--- src/rtl/rr_mux_4to1_pkg.sv ---
// rtl/rr_mux_4to1_pkg.sv - shared constants and lane helper for the 4-to-1 round-robin merger
//
// Purpose: lane count, select width, output-stage state codes and the
//          helper that pulls one lane out of the packed lane bus.
// Ports:   none (package).

package rr_mux_4to1_pkg;

  localparam int N_LANES    = 4;
  localparam int SEL_W      = 2;

  // Widest lane the slice helper can return; callers narrow the result.
  localparam int MAX_LANE_W = 32;

  // Output stage: one register that is either empty or holds a beat.
  localparam logic [0:0] ST_EMPTY = 1'b0;
  localparam logic [0:0] ST_FULL  = 1'b1;

  // Extract lane k (lane_w bits wide) from a packed bus; the caller
  // zero-extends its bus to the fixed width and truncates the result.
  function automatic logic [MAX_LANE_W-1:0] lane_slice(
    input logic [N_LANES*MAX_LANE_W-1:0] bus,
    input logic [SEL_W-1:0]              k,
    input int                            lane_w
  );
    return MAX_LANE_W'(bus >> (int'(k) * lane_w));
  endfunction

endpackage

--- src/rtl/rr_mux_4to1_arbiter.sv ---
// rtl/rr_mux_4to1_arbiter.sv - combinational 4-way round-robin arbiter
//
// Purpose: grant the first requester found searching ptr, ptr+1, ptr+2,
//          ptr+3 (mod 4). No request means no grant.
// Ports:   req          - per-lane request
//          ptr          - lane at which the search starts
//          grant_valid  - some lane is granted
//          grant_idx    - index of the granted lane (0 when none)
//          grant_onehot - one-hot form of the grant (0 when none)

module rr_arbiter4
  import rr_mux_4to1_pkg::*;
(
  input  logic [N_LANES-1:0] req,
  input  logic [SEL_W-1:0]   ptr,
  output logic               grant_valid,
  output logic [SEL_W-1:0]   grant_idx,
  output logic [N_LANES-1:0] grant_onehot
);

  always_comb begin
    grant_valid  = 1'b0;
    grant_idx    = '0;
    grant_onehot = '0;
    // Walk from the farthest offset back to ptr so the nearest requester
    // is the last one written and therefore wins. The 2-bit add wraps.
    for (int i = N_LANES - 1; i >= 0; i--) begin
      if (req[ptr + SEL_W'(i)]) begin
        grant_valid = 1'b1;
        grant_idx   = ptr + SEL_W'(i);
      end
    end
    if (grant_valid) begin
      grant_onehot[grant_idx] = 1'b1;
    end
  end

endmodule

--- src/rtl/rr_mux_4to1.sv ---
// rtl/rr_mux_4to1.sv - round-robin 4-to-1 stream merger with registered output
//
// Purpose: merge four valid/ready lanes into one registered stream,
//          tagging each beat with the lane it came from.
// Ports:   piClk    - clock
//          piRst_n  - asynchronous active-low reset
//          piE      - packed lane data, lane k at [k*DATA_W +: DATA_W]
//          piValid  - per-lane valid
//          poReady  - per-lane ready (combinational)
//          poData   - registered output data
//          poSel    - lane index that supplied poData
//          poValid  - output beat present
//          piReady  - consumer ready

module rr_mux_4to1
  import rr_mux_4to1_pkg::*;
#(
  parameter int DATA_W = 4
) (
  input  logic                  piClk,
  input  logic                  piRst_n,
  input  logic [4*DATA_W-1:0]   piE,
  input  logic [N_LANES-1:0]    piValid,
  output logic [N_LANES-1:0]    poReady,
  output logic [DATA_W-1:0]     poData,
  output logic [SEL_W-1:0]      poSel,
  output logic                  poValid,
  input  logic                  piReady
);

  logic [0:0]         state;
  logic [SEL_W-1:0]   ptr;
  logic               grant_valid;
  logic [SEL_W-1:0]   grant_idx;
  logic [N_LANES-1:0] grant_onehot;
  logic               load_ok;
  logic               take;

  rr_arbiter4 u_arb (
    .req          (piValid),
    .ptr          (ptr),
    .grant_valid  (grant_valid),
    .grant_idx    (grant_idx),
    .grant_onehot (grant_onehot)
  );

  assign poValid = (state == ST_FULL);

  // The stage can accept when empty or when its beat leaves this cycle.
  assign load_ok = !poValid || piReady;

  // Gating with piRst_n keeps every ready low while reset is held, even
  // though the stage looks empty then.
  assign take    = piRst_n && load_ok && grant_valid;
  assign poReady = take ? grant_onehot : '0;

  always_ff @(posedge piClk or negedge piRst_n) begin
    if (!piRst_n) begin
      state  <= ST_EMPTY;
      poData <= '0;
      poSel  <= '0;
      ptr    <= '0;
    end else if (take) begin
      // A new beat overwrites any beat drained this same cycle.
      state  <= ST_FULL;
      poData <= DATA_W'(lane_slice((N_LANES*MAX_LANE_W)'(piE), grant_idx, DATA_W));
      poSel  <= grant_idx;
      ptr    <= grant_idx + SEL_W'(1);
    end else if (piReady) begin
      // Drained with nothing to replace it; data and tag stay stale.
      state  <= ST_EMPTY;
    end
  end

endmodule

--- config.mk ---
export PLATFORM = ihp-sg13g2
export DESIGN_NAME = rr_mux_4to1
export DESIGN_NICKNAME = d
export VERILOG_FILES = /design/src/rtl/rr_mux_4to1_pkg.sv /design/src/rtl/rr_mux_4to1_arbiter.sv /design/src/rtl/rr_mux_4to1.sv
export SDC_FILE = /design/constraint.sdc
export NUM_CORES = 1
export LEC_CHECK = 0
export BUFFER_PORTS_ARGS = -buffer_cell sg13g2_buf_2
export CORE_AREA = 17 17 80 83
export DETAILED_ROUTE_END_ITERATION = 8
export DIE_AREA = 0 0 97 100
export HOLD_SLACK_MARGIN = 0.06
export PLACE_DENSITY = 0.69
export SETUP_SLACK_MARGIN = 0.02
export SLEW_MARGIN = 20
export SYNTH_ARGS = -nofsm -noshare
export SYNTH_HDL_FRONTEND = slang
export SYNTH_SLANG_ARGS = --single-unit
export TNS_END_PERCENT = 10
--- constraint.sdc ---
create_clock -name piClk -period 2.1 [get_ports piClk]
set_input_delay 0.525 -clock piClk [delete_from_list [all_inputs] [get_ports piClk]]
set_output_delay 0.525 -clock piClk [all_outputs]
set_load 0.005 [all_outputs]
After elaboration in Yosys (flattened, before gate mapping)

Index checks and enable logic that the tools add are counted.

ROM bits: 0
Bits in registers: 9
Memory bits (writable): 0
Output and inout bits: 11
Word-level logic and storage cells: 43
Input bits: 23
Bits in latches: 0
Memories: 0

Equality and inequality tests: 0
Magnitude comparators: 6
$add $sub $neg: 4
Muxes and demuxes: 22
Div/mod/pow operators: 0
Reductions and logical operators: 6
Multiply operators: 0
Bitwise operators: 0
Shifts and indexed selects: 1

Operator list:

| operator              | number |
|---|---|
| $shr A16 B4 Y4        | 1 |
| $lt A2 B3 Y1 const B  | 5 |
| $mux W1               | 11 |
| $bmux W1 S2           | 4 |
| $mux W2               | 4 |
| $mux W4               | 2 |
| $add A2 B1 Y2 const B | 2 |
| $add A2 B2 Y2 const B | 2 |
| $logic_and A1 B1 Y1   | 3 |
| $demux W1 S2          | 1 |
| $ge A2 B1 Y1 const B  | 1 |
| $reduce_bool A2 Y1    | 1 |
| $logic_not A1 Y1      | 1 |
| $logic_or A1 B1 Y1    | 1 |

Longest topological paths before layout

Gate-level depths: netlist of run 1.

Depth after elaboration: 13
Mapped depth: 7
Depth with buffers taken out: 5

Hierarchy

A second synthesis of run 1 with hierarchy kept.

Cell total of the unflattened synthesis: 66
Area total of the unflattened synthesis: 1202.9 µm²

Modules (own cells, without submodules):

| module      | area an instance (µm²) | cells an instance | seq. area each (µm²) | times used |
|---|---|---|---|---|
| rr_mux_4to1 | 887.2                  | 34                | 440.9                | 1 |
| rr_arbiter4 | 315.7                  | 32                | 0.0                  | 1 |

Worst setup path after synthesis of run 1

Ideal clock, no wire load.

Kind: input to output
From: in piRst_n
To: out poReady[1]
Setup slack: 0.451 ns
Data arrival time: 1.124 ns
Buffers on the path: 1
Required time: 1.575 ns
Stages on the path: 5
Cells stage by stage: inv_1 -> or3_1 -> buf_2 -> nor4_2 -> and2_1

Word-level cells in the longest chain between the ends: 3

Ends and longest elaborated chain:

| what                              | RTL line          | text |
|---|---|---|
| from (decl)                       | rr_mux_4to1.sv:21 | `input logic piRst_n,` |
| $logic_and A1 B1 Y1 (2 in series) | rr_mux_4to1.sv:54 | `assign take = piRst_n && load_ok && grant_valid;` |
| $mux W4                           | rr_mux_4to1.sv:55 | `assign poReady = take ? grant_onehot : '0;` |
| to (decl)                         | rr_mux_4to1.sv:24 | `output logic [N_LANES-1:0] poReady,` |

No other way between the ends.

Final worst setup path of run 1

Same ends and word-level chain as after synthesis.

==> results.json, run 1 <==
{
  "outcome": "finished, final reports clean",
  "post-cts-setup-buffer-count": 0,
  "holdBufCountCts": 0,
  "overflow": 0,
  "drc_errors": 0,
  "core_area_um2": 3770,
  "synth_seq_cells": 9,
  "metal4_usage_pct": 0,
  "drv_slew": 0,
  "tritoncts": "built",
  "grt.total_usage_pct": 4.76,
  "die_y_um": 100,
  "metal3_length_mm": 1.45,
  "first_pass_iters": 4,
  "grt_start_max_net_pins": 9,
  "clk_latency_ns": 0.16,
  "synth_top_area_share_pct": 33.0,
  "p_sw_share_pct": 27.7,
  "p_comb_share_pct": 36.2,
  "ir_worst_vdd_mv": 1.61,
  "viasPerCell": 5.69,
  "hold_path_depth": 2,
  "min_period_ns": 1.87,
  "cts_max_path_buffers": 2,
  "dieArea_um2": 9700,
  "relSlewSlack_pct": 90.1,
  "final_cell_mix": "buf_2, inv_1, buf_1",
  "min_to": "poSel[1]",
  "final_nets": 158,
  "top_level_ports": 34,
  "vias": 762,
  "fin_util_pct": 44.0,
  "yosysUniqueCellTypes": 26,
  "start_util_pct": 35.4,
  "antenna_found_initial": 0,
  "p_sw_mw": 0.174,
  "routed_wl_mm": 3.02,
  "hold_class": "flop to flop",
  "syn_nets": 118,
  "ys_seq_area_share_pct": 33.0,
  "synth_warnings": 1,
  "worstMarginPinSlew_ns": 0.249,
  "reg2reg_from": "ptr[1]",
  "clk_pin_slew_worst_paths_ns": 0.05,
  "grt_util_metal2_pct": 11.9,
  "cts_resized": 0,
  "gp_congestion": 0.495,
  "rsz0062_at_grt": "false",
  "worstSetupStartpointType": "primary input",
  "hp-start": "poSel[1]",
  "drtIter0Drc": 78,
  "drive_gt1_share_pct": 29.9,
  "metal2Wirelength_mm": 1.55,
  "worstPathMaxFanout": 6,
  "postPlaceCellArea_um2": 1630,
  "nFillCells": 245,
  "hpwlAfterDp_mm": 2.61,
  "reg2reg_slack_ns": 0.90,
  "first_global_vias": 831,
  "rows": 16,
  "crit_type": "primary input to output pin",
  "route.metal4.wl_um": 24,
  "grt-busiest-layer": "Metal2",
  "drv_fanout": 0,
  "setup_ws_ns": 0.234,
  "routedWlPerCell_um": 22.5,
  "final_common_cell": "buf_2",
  "powerDensity_nw_per_um2": 379,
  "leakage_nw": 138,
  "hold_viol_final": 0,
  "clock-sinks": 9,
  "die_x_um": 97,
  "fmax_mhz": 536,
  "crit_path_start": "piRst_n",
  "synth_area_um2": 1340,
  "metal3_usage_pct": 7.71,
  "setup_viol": 0,
  "fin_setup_tns_ns": 0,
  "cp.arrival_ns": 1.34,
  "dpl.cell_count": 130,
  "p_int_mw": 0.455,
  "pwr-share-seq_pct": 52.9,
  "syn_inst": 95,
  "pre_cts_ws_ns": 0.246,
  "cp-end-kind": "output pin",
  "period_share_pct": 88.9,
  "final_antenna_net_count": 0,
  "required_ns": 1.57,
  "synth.avg_cell_area_um2": 14.1,
  "pwr-share-clk_pct": 10.9,
  "synth_area_leaders": "dfrbpq_1, nand3b_1, mux2_1, nand4_1, nor4_1",
  "r2r-end": "poData[2]",
  "numCtsBuffers": 3,
  "ff2ff_path_depth": 6,
  "grt_pass1_wl_mm": 5.03,
  "skew_ns": 0.00587,
  "taps": 0,
  "post-synth-top-area-cell": "dfrbpq_1",
  "port_buffers": 33,
  "post-route-cell-area_um2": 1660,
  "stdcell_count": 134,
  "antenna_cells": 0,
  "clockRootBuffer": "buf_2",
  "h-tree-depth": 1,
  "max_cap_violations": 0,
  "area_growth_pct": 24.3
}
## registers in the layout (all words and copies together), names as in the netlist
signal	count
poData	4
poValid	1
poSel	2
ptr	2
## worst max-delay path by stage
stage                 end  slack (ns)  depth (start not counted)
2_1_floorplan  poReady[1]        0.45                          5
3_3_place_gp   poReady[1]        0.26                          6
3_5_place_dp   poReady[3]        0.25                          6
4_1_cts        poReady[1]        0.24                          6
5_1_grt        poReady[1]        0.15                          6
6_report       poReady[1]        0.23                          6
## per-layer routing
metal | share of wire [%] | vias up
Metal3 | 48 | 4
Metal1 | - | 423
Metal2 | 51 | 335
Metal4 | 0.79 | 0
Metal5 | 0 | -
## final cells by class
cell class	instances	area (µm²)	area share, %
flip-flops and latches	9	441	26.6
repair buffers	43	372	22.4
inverters	11	59.9	3.61
multi-input cells	67	755	45.5
clock buffers	3	27.2	1.64
clock inverters	1	5.44	0.328
## synth_stat cells, drive strengths merged
master / count
nor2: 1
a221oi: 1
nand2: 7
inv: 11
nand4: 8
nand3b: 8
a21o: 1
or2: 1
nand3: 4
o21ai: 3
mux2: 5
and2: 3
nor2b: 5
buf: 8
nor4: 10
or3: 2
a21oi: 2
nor3: 4
xnor2: 1
dfrbpq: 9
nand2b: 1
## worst max-delay path, stage by stage
cell,delay [ns]
buf_2,0.09
inv_1,0.09
or3_1,0.23
nor4_2,0.19
and2_1,0.14
buf_2,0.08
## power groups by stage
| stage | Clock, mW | Sequential [mW] | Combinational (mW) |
|---|---|---|---|
| final | 0.0685 | 0.333 | 0.228 |
| after global routing | 0.0758 | 0.338 | 0.255 |
| after CTS | 0.0678 | 0.334 | 0.230 |
| after detailed placement | 0 | 0.338 | 0.230 |
| after global placement | 0 | 0.335 | 0.227 |
| after floorplan | 0 | 0.332 | 0.155 |
## cells by family (layout without fill, tap and decap cells)
logic type             Yosys count  after routing  synth area share, %
AND/OR/NAND/NOR                 54             54                 43.2
buffers and inverters           19             58                 10.5
flip-flops                       9              9                 33.0
AO/OA/AOI/OAI                    7              7                 5.43
multiplexers                     5              5                 6.79
XOR/XNOR                         1              1                 1.09
## metrics by stage
stage / power (mW) / hold WS [ns]
after CTS: 0.632 / 0.296
after global placement: 0.562 / 0.272
after detailed placement: 0.567 / 0.281
after global routing: 0.669 / 0.313
after floorplan: 0.486 / 0.270
final: 0.629 / 0.291
No activity file was read; power rests on OpenSTA's default activity.
==> run 2, diff against run 1 <==
CORE_AREA = 20 20 83 86   (was 17 17 80 83)
DIE_AREA = 0 0 103 106   (was 0 0 97 100)
clock period = 2.15 ns   (was 2.1 ns; I/O delays follow)
==> results.json, run 2 (synthesized netlist as in run 1, its figures left out) <==
{
  "crit_path_start": "piRst_n",
  "register_area_um2": 441,
  "skew_ns": 0.000968,
  "crit_type": "primary input to output pin",
  "hold_viol_final": 0,
  "dpl.cell_count": 130,
  "reg2reg_from": "ptr[1]",
  "drtIter0Drc": 68,
  "nFillCells": 243,
  "area_growth_pct": 24.3,
  "routed_wl_mm": 3.27,
  "taps": 0,
  "clock-sinks": 9,
  "period_share_pct": 89.2,
  "crit_path_frequent_cell": "buf_2",
  "first_pass_iters": 4,
  "outcome": "finished, final reports clean",
  "worstSetupStartpointType": "primary input",
  "antenna_found_initial": 0,
  "core_area_um2": 3770,
  "grt_start_max_net_pins": 9,
  "max_cap_violations": 0,
  "grt.total_usage_pct": 4.38,
  "routedWlPerCell_um": 24.4,
  "powerDensity_nw_per_um2": 373,
  "final_nets": 158,
  "clockRootBuffer": "buf_2",
  "antenna_cells": 0,
  "overflow": 0,
  "drv_fanout": 0,
  "path_buf_inv": 3,
  "reg_top3": "poData (4), poSel (2), ptr (2)",
  "required_ns": 1.61,
  "final_common_cell": "buf_2",
  "drc_errors": 0,
  "holdBufCountCts": 0,
  "clk_latency_ns": 0.16,
  "rows": 16,
  "numCtsBuffers": 3,
  "h-tree-depth": 1,
  "whs_ns": 0.289,
  "die_y_um": 106,
  "slowest_stage": "or3_1",
  "multi_input_area_um2": 755,
  "worstMarginPinSlew_ns": 0.237,
  "path_delay_family": "simple AND/OR/NAND/NOR gates",
  "hpwlAfterDp_mm": 2.78,
  "leakage_nw": 139,
  "first_global_vias": 851,
  "start_util_pct": 35.4,
  "clk_pin_slew_worst_paths_ns": 0.05,
  "postPlaceCellArea_um2": 1630,
  "dieArea_um2": 10900,
  "post-cts-setup-buffer-count": 0,
  "ir_worst_vdd_mv": 1.89,
  "drive_gt1_share_pct": 29.9,
  "drv_slew": 0,
  "min_period_ns": 1.92,
  "port_buffers": 33,
  "cp-end-kind": "output pin",
  "crit_chain": "buf_2 > inv_1 > or3_1 > nor4_2 > and2_1 > buf_2",
  "gp_congestion": 0.555,
  "worstPathMaxFanout": 8,
  "fin_setup_tns_ns": 0,
  "cpPeakStageDelay_ns": 0.24,
  "setup_viol": 0,
  "post-route-cell-area_um2": 1660,
  "final_antenna_net_count": 0,
  "top_register": "poData",
  "cp.arrival_ns": 1.38,
  "viasPerCell": 6.04,
  "fmax_mhz": 522,
  "top_level_ports": 34,
  "die_x_um": 103,
  "tritoncts": "built",
  "cts_max_path_buffers": 2,
  "hold_class": "flop to flop",
  "grt_pass1_wl_mm": 5.25,
  "relSlewSlack_pct": 90.5,
  "largest_reg_flops": 4,
  "vias": 810,
  "rsz0062_at_grt": "false",
  "cts_resized": 0,
  "hp-start": "poSel[1]",
  "final_cell_mix": "buf_2, inv_1, buf_1",
  "stdcell_count": 134
}
-- run 2: cell counts in the layout (fill, tap and decap cells not counted) --
Identical to the previous run, type by type.
-- run 2: layout make-up --
cell class	instances	area share [%]
multi-input combinational	67	45.5
sequential	9	26.6
timing repair buffer	43	22.4
inverter	11	3.61
clock buffer	3	1.64
clock inverter	1	0.328
-- run 2: worst reg2reg max path, stage delays in order (launching register included) --
cell	delay, ns
dfrbpq_1	0.24
nand2_1	0.09
a221oi_1	0.21
nand2b_1	0.17
buf_1	0.18
nand4_1	0.14
nand4_1	0.06
-- run 2: final timing paths --
kind	to	slack [ns]	cells past startpoint
setup / recovery	poReady[1]	0.23	6
max in group asynchronous	poSel[1]	1.35	2
hold / removal	poSel[1]	0.29	2
setup reg to reg	poData[2]	0.94	6
min in group asynchronous	ptr[1]	0.57	1
hold reg to reg	poSel[1]	0.29	2
-- run 2: where the power goes --
part           internal (mW)  switching, mW  total (mW)
logic                  0.114          0.114       0.228
registers              0.302         0.0226       0.325
clock network         0.0291         0.0373      0.0665
total                  0.445          0.174       0.619
-- run 2: routing by layer --
metal / wire [µm] / track usage [%] / vias to the layer above
Metal4: 56 / 0 / 0
Metal3: 1650 / 7.21 / 15
Metal1: - / - / 424
Metal2: 1560 / 10.9 / 371
Metal5: 0 / 0 / -
-- run 2: per-stage QoR --
step	total power, mW	util [%]	worst slack (ns)
2_1_floorplan	0.475	-	0.476
3_3_place_gp	0.550	43.1	0.287
3_5_place_dp	0.556	43.1	0.231
4_1_cts	0.620	44.0	0.220
5_1_grt	0.654	44.0	0.133
6_report	0.619	44.0	0.233
==> run 3, diff against run 2 <==
--- a/constraint.sdc
+++ b/constraint.sdc
@@ -3,2 +3,2 @@
 set_output_delay 0.5375 -clock piClk [all_outputs]
-set_load 0.005 [all_outputs]
+set_load 0.02 [all_outputs]
==> results.json, run 3 (synthesized netlist as in run 1, its figures left out) <==
{
  "top_level_ports": 34,
  "routedWlPerCell_um": 24.4,
  "holdBufCountCts": 0,
  "antenna_cells": 0,
  "hpwlAfterDp_mm": 2.81,
  "period_share_pct": 88.1,
  "leakage_nw": 134,
  "final_antenna_net_count": 0,
  "taps": 0,
  "first_pass_iters": 4,
  "core_area_um2": 3770,
  "drv_slew": 0,
  "area_growth_pct": 24.5,
  "h-tree-depth": 1,
  "rows": 16,
  "worstSetupStartpointType": "primary input",
  "p_comb_share_pct": 39.4,
  "clockRootBuffer": "buf_2",
  "rsz0062_at_grt": "false",
  "setup_viol": 0,
  "antenna_found_initial": 0,
  "clk_latency_ns": 0.17,
  "hold_viol_final": 0,
  "dpl.cell_count": 130,
  "post-cts-setup-buffer-count": 0,
  "fin_setup_tns_ns": 0,
  "final_cell_mix": "buf_2, inv_1, buf_1, dfrbpq_1",
  "routed_wl_mm": 3.28,
  "largest_reg_flops": 4,
  "cts_max_path_buffers": 2,
  "dieArea_um2": 10900,
  "start_util_pct": 35.4,
  "viasPerCell": 5.91,
  "pwr-share-clk_pct": 10.4,
  "p_sw_mw": 0.204,
  "stdcell_count": 134,
  "max_cap_violations": 0,
  "tritoncts": "built",
  "hp-start": "poSel[1]",
  "whs_ns": 0.290,
  "worstPathMaxFanout": 8,
  "hold_class": "flop to flop",
  "cp.arrival_ns": 1.36,
  "power_mw": 0.650,
  "gp_congestion": 0.550,
  "numCtsBuffers": 3,
  "die_x_um": 103,
  "p_int_mw": 0.446,
  "ir_worst_vdd_mv": 1.85,
  "drive_gt1_share_pct": 30.6,
  "grt.total_usage_pct": 4.47,
  "skew_ns": 0.00761,
  "die_y_um": 106,
  "outcome": "finished, final reports clean",
  "cts_resized": 0,
  "reg2reg_from": "ptr[1]",
  "required_ns": 1.61,
  "top_register": "poData",
  "p_sw_share_pct": 31.4,
  "fmax_mhz": 528,
  "vias": 792,
  "cp-end-kind": "output pin",
  "worstMarginPinSlew_ns": 0.261,
  "drv_fanout": 0,
  "drtIter0Drc": 108,
  "crit_type": "primary input to output pin",
  "reg_top3": "poData (4), poSel (2), ptr (2)",
  "ff2ff_path_depth": 6,
  "min_period_ns": 1.89,
  "hold_path_depth": 2,
  "final_common_cell": "buf_2",
  "grt_start_max_net_pins": 9,
  "powerDensity_nw_per_um2": 391,
  "first_global_vias": 834,
  "final_nets": 158,
  "clock-sinks": 9,
  "fin_util_pct": 44.0,
  "crit_path_start": "piRst_n",
  "port_buffers": 33,
  "overflow": 0,
  "grt_pass1_wl_mm": 5.19,
  "pwr-share-seq_pct": 50.1,
  "relSlewSlack_pct": 89.6,
  "clk_pin_slew_worst_paths_ns": 0.05,
  "drc_errors": 0
}
## run 3: cell count changes in the layout (fill, tap and decap cells not counted)
cell	before	now
buf_1	10	9
buf_2	36	37
## run 3: final timing paths
kind                         endpoint  slack (ns)
min reg2reg                  poSel[1]        0.29
max in group asynchronous   poData[3]        1.33
max                        poReady[1]        0.26
min                          poSel[1]        0.29
max reg2reg                 poData[0]        0.95
min in group asynchronous      ptr[1]        0.56
## run 3: power by group through the flow
stage,combinational [mW],sequential (mW),clock (mW)
after floorplan,0.156,0.349,0
final,0.256,0.326,0.0676
after CTS,0.259,0.327,0.0682
after global routing,0.281,0.332,0.0751
after detailed placement,0.259,0.330,0
after global placement,0.254,0.328,0
## run 3: critical path, cell delays in order
cell    delay, ns
buf_2        0.08
inv_1        0.08
or3_1        0.25
nor4_2       0.16
and2_1       0.14
buf_2        0.10
## run 3: through the flow
stage / instance area, µm² / worst slack, ns
floorplan: 1340 / 0.354
global placement: 1630 / 0.294
detailed placement: 1630 / 0.241
CTS: 1660 / 0.238
global route: 1660 / 0.171
finish: 1660 / 0.256
## run 3: area by class of cell
class                           count  area (µm²)
Sequential cell                     9         441
Timing Repair Buffer               43         374
Inverter                           11        59.9
Clock buffer                        3        27.2
Fill cell                         264        2110
Clock inverter                      1        5.44
Multi-Input combinational cell     67         755
## run 3: metal layers
metal | GRT usage, % | vias to the layer above | wire length, µm
Metal1 | - | 422 | -
Metal3 | 6.98 | 15 | 1590
Metal2 | 11.6 | 355 | 1590
Metal5 | 0 | - | 0
Metal4 | 0 | 0 | 94
